## src/rtl/divide_recombine.sv

```systemverilog
// Rebuilds a dividend N = Q*D + R by shift-add, one multiplier bit per clock.
// Latency: start accepted at edge k, N/ovf valid at edge k+8, done pulses for one cycle after that.
// Backpressure: start is only sampled in IDLE; requests while busy are dropped, not queued.
module divide_recombine (
    input  logic        clk,
    input  logic        rst,
    input  logic        start,
    input  logic [7:0]  Q,
    input  logic [7:0]  D,
    input  logic [7:0]  R,
    output logic [15:0] N,
    output logic        busy,
    output logic        done,
    output logic        ovf
);

    localparam logic [1:0] IDLE = 2'd0;
    localparam logic [1:0] RUN  = 2'd1;
    localparam logic [1:0] DONE = 2'd2;

    logic [1:0]  state;
    logic [15:0] acc;
    logic [15:0] mcand;
    logic [7:0]  mplier;
    logic [2:0]  cnt;
    logic [15:0] sum;

    // 255*255 + 255 fits in 16 bits, so the accumulator never needs a carry out
    always_comb begin
        sum = acc + (mplier[0] ? mcand : 16'd0);
    end

    assign busy = (state != IDLE);
    assign done = (state == DONE);

    always_ff @(posedge clk) begin
        if (rst) begin
            state  <= IDLE;
            acc    <= 16'd0;
            mcand  <= 16'd0;
            mplier <= 8'd0;
            cnt    <= 3'd0;
            N      <= 16'd0;
            ovf    <= 1'b0;
        end else begin
            case (state)
                IDLE: begin
                    if (start) begin
                        acc    <= {8'd0, R};
                        mcand  <= {8'd0, D};
                        mplier <= Q;
                        cnt    <= 3'd0;
                        state  <= RUN;
                    end
                end
                RUN: begin
                    acc    <= sum;
                    mcand  <= mcand << 1;
                    mplier <= mplier >> 1;
                    cnt    <= cnt + 3'd1;
                    // Fixed 8-step latency even when operands are zero
                    if (cnt == 3'd7) begin
                        N     <= sum;
                        ovf   <= |sum[15:8];
                        state <= DONE;
                    end
                end
                DONE: begin
                    state <= IDLE;
                end
                default: begin
                    state <= IDLE;
                end
            endcase
        end
    end

endmodule

```

## config.mk

```make
export PLATFORM = ihp-sg13g2
export DESIGN_NAME = divide_recombine
export DESIGN_NICKNAME = d
export VERILOG_FILES = /design/src/rtl/divide_recombine.sv
export SDC_FILE = /design/constraint.sdc
export NUM_CORES = 1
export LEC_CHECK = 0
export BUFFER_PORTS_ARGS = -buffer_cell sg13g2_buf_2
export CORE_UTILIZATION = 25
export CTS_BUF_LIST = sg13g2_buf_2 sg13g2_buf_4 sg13g2_buf_8
export DETAILED_ROUTE_END_ITERATION = 8
export HOLD_SLACK_MARGIN = 0.03
export SLEW_MARGIN = 20
export SYNTH_ARGS = -nofsm -noshare
export SYNTH_HDL_FRONTEND = slang
export SYNTH_SLANG_ARGS = --single-unit
```

## constraint.sdc

```tcl
create_clock -name clk -period 3.35 [get_ports clk]
set_input_delay 0.5025 -clock clk [delete_from_list [all_inputs] [get_ports clk]]
set_output_delay 0.5025 -clock clk [all_outputs]
set_load 0.02 [all_outputs]
```

* Yosys cells after proc, flatten, opt, wreduce, memory -nomap -nowiden
Cells that the tools add are included.
** Storage, ports and cells
- Output and inout port bits :: 19
- Input bits :: 27
- Flip-flop bits (word level) :: 62
- Bits in writable memories :: 0
- Memories kept :: 0
- Bits in latches :: 0
- ROM bits :: 0
** Cells by class
- Eq/ne operators :: 5
- Multiplexer cells :: 12
- Divide/modulo/power cells :: 0
- Order comparisons :: 0
- Reduce and logical (&&, ||, !) cells :: 7
- Bitwise gates (word level) :: 0
- Multiply operators :: 0
- Add/subtract/negate cells :: 2
- Shifts and indexed selects :: 0
** Operators with widths (number)
- case mux 16 bit (2 select lines) :: 2
- two-way mux 16 bit :: 3
- adder 16 bit :: 1
- case mux 8 bit (2 select lines) :: 1
- two-way mux 8 bit :: 1
- OR reduction 8 bit :: 1
- case mux 3 bit (2 select lines) :: 1
- AND reduction 2 bit :: 3
- two-way mux 2 bit :: 2
- != test 2 bit, second input constant :: 2
- case mux 2 bit (2 select lines) :: 1
- nonzero test 2 bit :: 2
- adder 3 x 1 -> 3 bit, second input constant :: 1
- == test 3 bit, second input constant :: 1
- two-way mux 3 bit :: 1
- == test 2 x 1 -> 1 bit, second input constant :: 1
- == test 2 bit, second input constant :: 1
- zero test 2 bit :: 1

* Longest topological paths before layout
Gate-level depths: netlist of the first run.
- Depth in word-level cells :: 3
- Mapped depth :: 12
- Gate-level depth less buffers :: 10

* Worst setup path before layout of the first run
Ideal clock, no wire load.
- Kind :: flip-flop to flip-flop
- Start :: register acc[4]
- End :: register ovf
- Slack :: 1687 ps
- Buffers on the path :: 1
- Cell stages (with the launch flop) :: 12
- Clock period less this slack :: 1663 ps
- Data arrival time :: 1541 ps
- Setup time :: 122 ps
- Cells stage by stage :: dfrbpq_1 buf_16 nand2_2 a221oi_1 nand4_1 a21oi_2 nor2_2 a221oi_1 nor3_1 nand3b_1 mux2_2 a21oi_2
** Between the ends
- Cells in the longest elaborated chain, start to end :: 2
** Ends and longest elaborated chain
- from (decl) :: RTL line 22 : logic [15:0] acc;
- from (signal assigned) :: RTL line 49 : acc <= {8'd0, R};
- from (signal assigned) :: RTL line 57 : acc <= sum;
- adder 16 bit :: RTL line 30 : sum = acc + (mplier[0] ? mcand : 16'd0);
- OR reduction 8 bit :: RTL line 64 : ovf <= |sum[15:8];
- to (signal assigned) :: RTL line 64
- to (decl) :: RTL line 14 : output logic ovf
No other way between the ends.
A chain may end at the register's enable or synchronous reset.

* Worst setup path after layout of the first run
- Start :: register mplier[0]
- End :: register ovf
** Between the ends
- Cells in the longest elaborated chain, start to end :: 3
** Ends and longest elaborated chain
- from (decl) :: RTL line 24 : logic [7:0] mplier;
- from (signal assigned) :: RTL line 59 : mplier <= mplier >> 1;
- two-way mux 16 bit :: RTL line 30
- adder 16 bit :: RTL line 30
- OR reduction 8 bit :: RTL line 64
No other way between the ends.

==> metrics.txt, run 1 <==
status=complete, but fails checks; failing checks=fanout limit; Root Driver=buf_8; top cell type's share of synthesized area=between 40% and 50%; worst r2r path cells=12; synth warn=1; PwrDens=between 200 and 250 nW/um^2; Setup Buffers After CTS=0; total track usage=roughly 4.7%; Cell variety after synth=38; CTS H-tree depth=4; Antenna Nets Post-Route=0; crit path time final=approximately 2200 ps; hold endpoint=mplier[6]; share of cells above drive strength 1=roughly an eighth; Mapped Area=about 7400 um^2; Yosys reg bits=62; max-slew violation count=0; maxcap violations=0; die width=207 um; reg-to-reg critical path endpoint=ovf; worst setup path class=reg -> reg; DR pass1 iterations=4; Final Hold Viols=0; DRT Metal2 WL=slightly below 8 mm; # DRC=0; first-pass GRT wire length=between 20 and 25 mm; Min Hold Slack=~310 ps; routed len/inst=approximately 22 um; maximum clock frequency=between 400 and 500 MHz; num tapcells=0; Critical Path Fanout Max=8; largest net degree at the start of global routing=17; sequential element share of the synthesized area=roughly two fifths; Area Growth Syn to Fin=11.9%; slew margin rel.=87.3%; crit path DAT=2310 ps; Final period util=between 60% and 70%; CTS tree=done; post-route setup slack=1140 ps; Hold Path Origin=mplier[6]; max-fanout violation count=1; Primary FF master, synth=dfrbpq_1; post-synthesis cell count=approximately 530; GRT overflow=0; Clk pin slew, worst setup/hold paths=about 30 ps; post_cts resized=0; vias per inst=roughly 6; vias in the first global route=between 3,000 and 4,000; DR vias=3,715; final WL=about 14 mm; antenna violations before repair=0; syn_area_per_cell=around 14 um^2; # clock sinks=62; port bufs=45; Worst-Skew Late Latency=between 200 and 250 ps; Worst EP required=around 3500 ps; row count=45; final setup TNS=0 ps; hpwl dp=approximately 11 mm; Slew @ Worst Pin=approximately 320 ps; Overall Power=1.76 mW; Layout Skew=around 4.6 ps; Synth area leader=dfrbpq_1; origin of the critical flop-to-flop path=mplier[0]; unrepaired setup endpoints after global routing=false; peak supply drop=~4.1 mV; CP Capture Type=register; worst slack, placed=between 1000 and 1500 ps; n_diodes=0; leakage=1330 nW; Initial Util=between 20% and 30%; # setup viols final=0; IO Count=46; Critical Path Source Type=register; CTS Hold Bufs=0; cts bufs inserted=17; Final #Nets=around 660; Initial DRC Count=between 200 and 250; Metal4 wire len=between 300 and 400 um; RD Place Congestion=between 0.4 and 0.5; WHS Path Cells=2; Area contributors post-synth=dfrbpq_1 (41%), a21oi_1 (8.1%), nor2_1 (7.5%); core footprint=between 20,000 and 30,000 um^2; Max clock buf depth=2; Metal3 WL=between 6 and 7 mm; worst hold path class=reg -> reg; Die H=207 um; die footprint=around 43,000 um^2; Reg2Reg Setup Slack=1140 ps
[logic make-up after synthesis]
logic type,count (synthesis),share of synthesized area [%]
buf+inv,82,10.7
flops,62,40.9
other cells,1,0.0977
compound gates,151,19.8
simple gates,208,23.5
mux,2,0.513
xor+xnor,23,4.49
[per-stage QoR]
step	instances	cell area [um^2]	util (%)
6_report	637	8320	28.5
3_5_place_dp	618	7910	27.1
5_1_grt	637	8320	28.5
4_1_cts	637	8320	28.5
3_3_place_gp	618	7910	27.1
2_1_floorplan	590	7870	-
[cells in the final DEF, fill, tap and decap left out, types with 2 or more instances in the layout]
cell and count:
buf_8 17, or3_1 2, a21oi_1 66, inv_1 32, xor2_1 4, nor4_2 2
a21oi_2 3, nand2_2 2, and3_1 5, nand2b_1 3, a21o_1 4, nand3b_1 4
o21ai_1 45, a221oi_1 4, and2_1 6, nand2_1 67, nor3_1 10, nand3_1 11
buf_1 33, a22oi_1 29, nor4_1 5, dfrbpq_1 62, nor3_2 2, xnor2_1 19
buf_2 45, nand4_1 6, nor2b_1 2, nor2_2 2, tiehi 62, nor2_1 77
[critical path, stage by stage (launching register included)]
cell      delay (ps)
dfrbpq_1         260
buf_1            190
buf_1            180
and3_1           160
nor3_2            60
a22oi_1          130
nand3_1          190
nor3_2           220
nor4_1           110
nor4_2           140
o21ai_1          140
nor4_2           210
a21oi_2           90
[state kept, by name, indices dropped and copies added, names as in the netlist]
name / cells
mcand: 16
cnt: 3
state: 2
N: 16
acc: 16
ovf: 1
mplier: 8
[Yosys cell counts, drive strengths merged, types with 4 or more instances]
master   n
a21o     4
a21oi   69
a221oi   4
a22oi   29
and2     6
and3     5
buf     50
dfrbpq  62
inv     32
nand2   69
nand2b   4
nand3   11
nand3b   4
nand4    6
nor2    79
nor3    12
nor4     7
o21ai   45
xnor2   19
xor2     4
[where the power goes]
part | switching [mW] | total [mW] | internal (mW)
clock network | 0.211 | 0.582 | 0.370
registers | 0.0208 | 1.05 | 1.03
logic | 0.0800 | 0.123 | 0.0433
total | 0.312 | 1.76 | 1.44
[final cells by class]
class                           instances  area, um^2
Sequential cell                        62        3040
Clock inverter                          2        10.9
Multi-Input combinational cell        384        3590
Timing Repair Buffer                   78         648
Inverter                               32         181
Fill cell                            2037       20900
Clock buffer                           17         401
Tie cell                               62         450
[metal layers]
metal	up-vias	share of wire (%)	track usage (%)
Metal5	-	0.091	0
Metal4	2	2.1	0.0621
Metal3	58	43	7.46
Metal2	1672	55	11.6
Metal1	1983	-	-
[worst max path at each step]
stage | from | end | cells after the start
6_report | mplier[0] | ovf | 12
5_1_grt | mplier[0] | ovf | 12
4_1_cts | mplier[0] | ovf | 12
3_5_place_dp | mplier[0] | ovf | 12
3_3_place_gp | mplier[0] | ovf | 12
2_1_floorplan | acc[4] | ovf | 11
(Power assumes the default switching activity.)
==> run 2, diff against run 1 <==
--- a/config.mk
+++ b/config.mk
@@ -5,6 +5,7 @@
 export SDC_FILE = /design/constraint.sdc
 export NUM_CORES = 1
 export LEC_CHECK = 0
+export ABC_AREA = 1
 export BUFFER_PORTS_ARGS = -buffer_cell sg13g2_buf_2
 export CORE_UTILIZATION = 25
 export CTS_BUF_LIST = sg13g2_buf_2 sg13g2_buf_4 sg13g2_buf_8
==> constraint.sdc (replaced) <==
create_clock -name clk -period 1.88 [get_ports clk]
set_input_delay 0.282 -clock clk [delete_from_list [all_inputs] [get_ports clk]]
set_output_delay 0.282 -clock clk [all_outputs]
set_load 0.02 [all_outputs]
==> run 2 against run 1 <==
Compared with the run above:
- the run ends with fanout limit, setup timing unresolved
- clock skew is 2.2 ps higher
- maximum frequency is 16% higher
- total power is 81% higher
- combinational power is 110% higher
- synthesized area is 18% lower
- register-to-register slack worse by 1200 ps
- clock power is 77% higher
- sequential share of layout area is 2.5 points higher
- cell area is 6.4% lower
- sequential cell count stayed put
==> metrics.txt, run 2 <==
RD Place Congestion=roughly 0.45; fin util=33.1%; syn_area_per_cell=roughly 15 um^2; WP buf/inv=10; largest family of logic cells by synthesized area=simple AND/OR/NAND/NOR gates; CP Capture Type=register; Post-synth top cells=a21oi_1 (68), dfrbpq_1 (62), nand2_1 (53), o21ai_1 (53), inv_1 (35); # setup viols final=3; n_diodes=0; row count=40; DP Cell Count=552; post-route setup slack=-25.4 ps; worst hold path class=in -> reg; xor/xnor share of the synthesized area=under 10%; DR vias=3,229; Area Growth Syn to Fin=27.8%; fillers=between 1,500 and 2,000; crit path time final=1910 ps; Mapped Area=a little over 6000 um^2; num tapcells=0; max-slew violation count=0; Initial DRC Count=approximately 160; Clk pin slew, worst setup/hold paths=roughly 30 ps; CTS tree=done; Primary FF master, synth=dfrbpq_1; port bufs=between 40 and 50; GRT overflow=0; hpwl dp=between 10 and 15 mm; routed len/inst=between 20 and 25 um; die footprint=about 37,000 um^2; unrepaired setup endpoints after global routing=true; CTS H-tree depth=4; Critical Path Fanout Max=4; Cell variety after synth=23; vias in the first global route=3,201; worst r2r path cells=22; Layout Skew=6.85 ps; part of the power in the clock network=32.5%; mux cell area share after synthesis=0%; Yosys reg bits=62; Final period util=101%; Max clock buf depth=2; share of cells above drive strength 1=about 16%; WHS Path Cells=2; failing checks=fanout limit, setup timing; top cell type's share of synthesized area=between 40% and 50%; Antenna Nets Post-Route=0; P_sw=approximately 570 uW; antenna violations before repair=0; Slew @ Worst Pin=303 ps; Root Driver=buf_8; Initial Util=between 20% and 30%; crit-path leading delay family=simple AND/OR/NAND/NOR gates; die width=roughly 190 um; status=complete, but fails checks; slew margin rel.=87.9%; Worst EP required=between 1500 and 2000 ps; sequential power share=around three fifths; vias per inst=between 5 and 6; Final Instance Count excl. Fillers=590; first-pass GRT wire length=19.9 mm; Die H=roughly 190 um; largest net degree at the start of global routing=17; critical path's largest stage delay=around 220 ps; # DRC=0; commonest non-fill, non-tap cells in the layout=buf_1 (65), a21oi_1 (63), tiehi (62), dfrbpq_1 (60), o21ai_1 (53); most common cell after layout, fill and taps aside=buf_1; leakage=approximately 1000 nW; Critical Path Source Type=register; Internal Power=between 2 and 3 mW; post-synthesis cell count=418; peak supply drop=around 4 mV; sequential element share of the synthesized area=between 40 and 50%; Comb pwr share=roughly 8.0%; Final Hold Viols=0; worst path cell trace=nand3_1, nor2b_2, nand2_1, nand2_2, nand2_2, nand2_2, nand2_2, nand2_2, buf_1, buf_1, buf_1, buf_1, buf_1, buf_1, buf_1, buf_1, buf_1, buf_1, xnor2_1, nor2_2, nand2_1, a21oi_1; core footprint=23,500 um^2; crit-path most repeated cell=buf_1; final WL=roughly 13 mm; worst setup path class=reg -> reg; post-synthesis compound-gate area fraction=20.2%; biggest registers after layout=N x16, acc x16, mcand x16; # clock sinks=62; Area contributors post-synth=dfrbpq_1 (50%), a21oi_1 (10%), o21ai_1 (7.9%); most common cell in the synthesized netlist=a21oi_1; maximum clock frequency=525 MHz; Final #Nets=approximately 620; Worst-Skew Late Latency=around 230 ps; Synth area leader=dfrbpq_1; cts bufs inserted=17; maxcap violations=0; synth warn=1; total track usage=around 4.8%; worst slack, placed=-44.1 ps; slowest CP cell=dfrbpq_1; Simple-Gate Fraction of Synth Area=20.6%; crit path DAT=approximately 2000 ps; Sw Ratio=roughly 18%; PwrDens=between 400 and 500 nW/um^2; DR pass1 iterations=4; IO Count=46; cell depth of the worst setup path=22; max-fanout violation count=1
run 2: changes by cell type in the layout (fill, tap and decap cells not counted), sizes merged, moves of 10 or more:
| cell | before | now |
|---|---|---|
| nand3 | 11 | 21 |
| a22oi | 29 | 11 |
| nor2 | 79 | 29 |
| buf | 95 | 131 |
| xnor2 | 19 | 9 |
| nor2b | 2 | 20 |
run 2: cell type report:
| cell class | count | area (um^2) | share of cell area (%) |
|---|---|---|---|
| flip-flops and latches | 62 | 3040 | 39.1 |
| clock inverters | 2 | 10.9 | 0.140 |
| multi-input cells | 297 | 2750 | 35.4 |
| repair buffers | 114 | 931 | 12.0 |
| inverters | 36 | 200 | 2.56 |
| tie cells | 62 | 450 | 5.78 |
| clock buffers | 17 | 401 | 5.15 |
run 2: final timing paths:
check,startpoint,to,slack [ps]
worst min-delay path,rst,N[7],200
worst max register to register,mcand[2],N[5],-30
worst max-delay path,mcand[2],N[5],-30
worst min register to register,cnt[1],cnt[1],290
run 2: timing repair:
item,CTS,global route
setup buffers,1,18
cloned,0,0
setup endpoints to repair,5,9
resized for setup,4,15
hold buffers,0,0
pin swaps,2,7
run 2: stage by stage:
step / setup TNS [ps] / total power [mW] / hold slack, ps / instance area [um^2]
5_1_grt: -1040 / 3.30 / 177 / 7790
6_report: -70.2 / 3.18 / 200 / 7790
3_3_place_gp: 0 / 2.13 / 278 / 7150
2_1_floorplan: 0 / 2.05 / 267 / 6540
4_1_cts: 0 / 3.19 / 185 / 7580
3_5_place_dp: -147 / 2.14 / 285 / 7150
run 2: power groups by stage:
stage               clock, mW  combinational (mW)  sequential (mW)
floorplan                   0               0.160             1.89
global placement            0               0.233             1.90
detailed placement          0               0.239             1.90
CTS                      1.06               0.242             1.89
global route             1.12               0.287             1.89
finish                   1.03               0.254             1.89
run 2: routing by layer:
metal,track usage (%),vias to the layer above,wire (um)
Metal1,-,1729,-
Metal2,12.7,1416,7260
Metal3,6.99,84,4990
Metal4,0,0,490
Metal5,0,-,0
run 2: logic make-up after synthesis:
group	after synthesis
buf+inv	58
xor+xnor	14
simple gates	150
compound gates	133
other cells	1
flops	62
run 2: worst register-to-register path, stage delays in order, from the launching register on:
cell and delay [ps]:
dfrbpq_1 220, nand3_1 140, nor2b_2 140, nand2_1 50, nand2_2 60, nand2_2 40
nand2_2 60, nand2_2 40, nand2_2 60, buf_1 70, buf_1 70, buf_1 70
buf_1 70, buf_1 70, buf_1 60, buf_1 70, buf_1 60, buf_1 60
buf_1 70, xnor2_1 100, nor2_2 70, nand2_1 60, a21oi_1 70
==> run 3, diff against run 2 <==
--- a/config.mk
+++ b/config.mk
@@ -6,10 +6,10 @@
 export NUM_CORES = 1
 export LEC_CHECK = 0
 export ABC_AREA = 1
-export BUFFER_PORTS_ARGS = -buffer_cell sg13g2_buf_2
 export CORE_UTILIZATION = 25
 export CTS_BUF_LIST = sg13g2_buf_2 sg13g2_buf_4 sg13g2_buf_8
 export DETAILED_ROUTE_END_ITERATION = 8
+export DONT_BUFFER_PORTS = 1
 export HOLD_SLACK_MARGIN = 0.03
 export SLEW_MARGIN = 20
 export SYNTH_ARGS = -nofsm -noshare
==> run 3 against run 2 <==
Compared with the run above:
- the run ends with fanout limit unresolved
- clock-buffer cell count stayed put
- critical path type unchanged
- core utilization is 2.0 points lower
- global-route usage hardly changed
- cell count is 9.2% lower
- sequential power hardly changed
- setup slack better by 51 ps
- combinational power is 11% lower
- non-clock buffer count is 54 lower
- highest routed layer unchanged
- maximum frequency is 2.8% higher
==> metrics.txt, run 3 (synthesized netlist as in run 2, its figures left out) <==
status=complete, but fails checks; failing checks=fanout limit; die width=191 um; Initial Util=about 26%; Metal4 wire len=between 300 and 400 um; placed cell area=between 6000 and 7000 um^2; maxcap violations=0; worst r2r path cells=23; CTS H-tree depth=4; Min Hold Slack=between 100 and 150 ps; Hold Path Origin=rst; Root Driver=buf_8; crit path time final=between 1500 and 2000 ps; Max clock buf depth=2; most common cell after layout, fill and taps aside=a21oi_1; RD Place Congestion=0.448; core footprint=~24,000 um^2; Final Hold Viols=0; first-pass GRT wire length=between 15 and 20 mm; die footprint=approximately 37,000 um^2; antenna violations before repair=0; Layout Skew=15.8 ps; Reg2Reg Setup Slack=~26 ps; crit-path most repeated cell=nand2_2; max-slew violation count=0; reg-to-reg critical path endpoint=ovf; CTS tree=done; Die H=between 150 and 200 um; Initial DRC Count=171; n_diodes=0; DRT Metal2 WL=~7 mm; Worst EP required=2000 ps; PwrDens=~430 nW/um^2; slowest CP cell=dfrbpq_2; WHS Path Cells=1; Overall Power=3.14 mW; Final #Nets=approximately 560; unrepaired setup endpoints after global routing=true; GRT overflow=0; total track usage=between 4 and 5%; DR vias=about 3,100; routed len/inst=roughly 23 um; # clock sinks=a little over 60; # DRC=0; leakage=approximately 1000 nW; Final Instance Count excl. Fillers=around 540; WP buf/inv=0; DP Cell Count=slightly above 500; post-route setup slack=approximately 26 ps; Critical Path Source Type=register; CTS Hold Bufs=0; Clk pin slew, worst setup/hold paths=about 30 ps; worst slack, placed=-53.8 ps; worst hold path class=in -> reg; maximum clock frequency=approximately 540 MHz; crit-path leading delay family=simple AND/OR/NAND/NOR gates; final WL=approximately 12 mm; Critical Path Fanout Max=7; critical path's largest stage delay=between 200 and 250 ps; Antenna Nets Post-Route=0; Finished Cell Area=7300 um^2; hpwl dp=slightly below 10 mm; Slew @ Worst Pin=around 330 ps; slew margin rel.=87.0%; Metal3 WL=5.00 mm; # setup viols final=0; crit path DAT=1970 ps; biggest registers after layout=N x16, acc x16, mcand x16; Area Growth Syn to Fin=19.9%; DR pass1 iterations=4; max-fanout violation count=1; Final period util=between 90% and 100%; origin of the critical flop-to-flop path=mplier[0]; port bufs=0; peak supply drop=around 4.3 mV; hold endpoint=N[6]; CP Capture Type=register; num tapcells=0; Worst-Skew Late Latency=approximately 230 ps; largest net degree at the start of global routing=26; vias in the first global route=3,001; worst path cell trace=nand3_1, o21ai_1, nand2_1, nand2_2, nand2_2, nand2_2, nand2_2, nand2_2, nand2_2, nand2_2, nand3_1, nand2_2, nand2_2, nand2_2, nand3_1, nand2_2, nand3_1, nand2_1, nand2_1, nand2_2, nand2_2, nor3_2, nor2b_1; vias per inst=5.71; share of cells above drive strength 1=10.3%; final setup TNS=0 ps; row count=40; fin util=31.1%; IO Count=46; commonest non-fill, non-tap cells in the layout=a21oi_1 (67), tiehi (62), dfrbpq_1 (57), buf_1 (56), o21ai_1 (53); cts bufs inserted=17; worst setup path class=reg -> reg; Highest Signal Layer=Metal4
[run 3: changes by cell type in the layout (fill, tap and decap cells not counted)]
| cell | delta |
|---|---|
| buf_1 | -9 |
| nand2_1 | -6 |
| dfrbpq_1 | -3 |
| nor2_1 | +1 |
| buf_8 | -1 |
| nand2_2 | +6 |
| dfrbpq_2 | +3 |
| buf_4 | +1 |
| nor2_2 | -1 |
| a21oi_2 | -4 |
| a21oi_1 | +4 |
| buf_2 | -45 |
[run 3: per-layer routing]
layer | GRT usage, % | up-vias
Metal1 | - | 1625
Metal2 | 12.7 | 1372
Metal3 | 6.91 | 62
Metal4 | 0 | 0
Metal5 | 0 | -
[run 3: what timing repair did]
action                     4_1_cts  5_1_grt
setup endpoints to repair        5        8
gates resized for setup          3       21
setup buffers                    0       12
pin swaps                        0        9
[run 3: worst max-delay path by stage]
| stage | cells past startpoint | start | to | slack, ps |
|---|---|---|---|---|
| floorplan | 22 | mplier[0] | acc[14] | 140 |
| global placement | 17 | mplier[0] | acc[15] | 30 |
| finish | 23 | mplier[0] | ovf | 30 |
| CTS | 22 | mplier[0] | acc[15] | 4 |
| detailed placement | 17 | mplier[0] | acc[15] | -50 |
| global route | 22 | acc[0] | acc[14] | -130 |
[run 3: cell type report]
cell class                      count  area, um^2
Inverter                           36         200
Clock buffer                       17         401
Sequential cell                    62        3050
Multi-Input combinational cell    297        2750
Tie cell                           62         450
Fill cell                        1603       16200
Timing Repair Buffer               60         448
Clock inverter                      2        10.9
[run 3: power by group]
part	internal, mW	switching (mW)
Combinational	0.0706	0.156
Clock	0.658	0.365
Sequential	1.86	0.0310
[run 3: worst register-to-register path, delay by kind of cell, from the launching register on]
kind / cells / stage delay [ps]
AOI/OAI and AO/OA: 1 / 130
DFF: 1 / 220
and+or+nand+nor: 22 / 1430
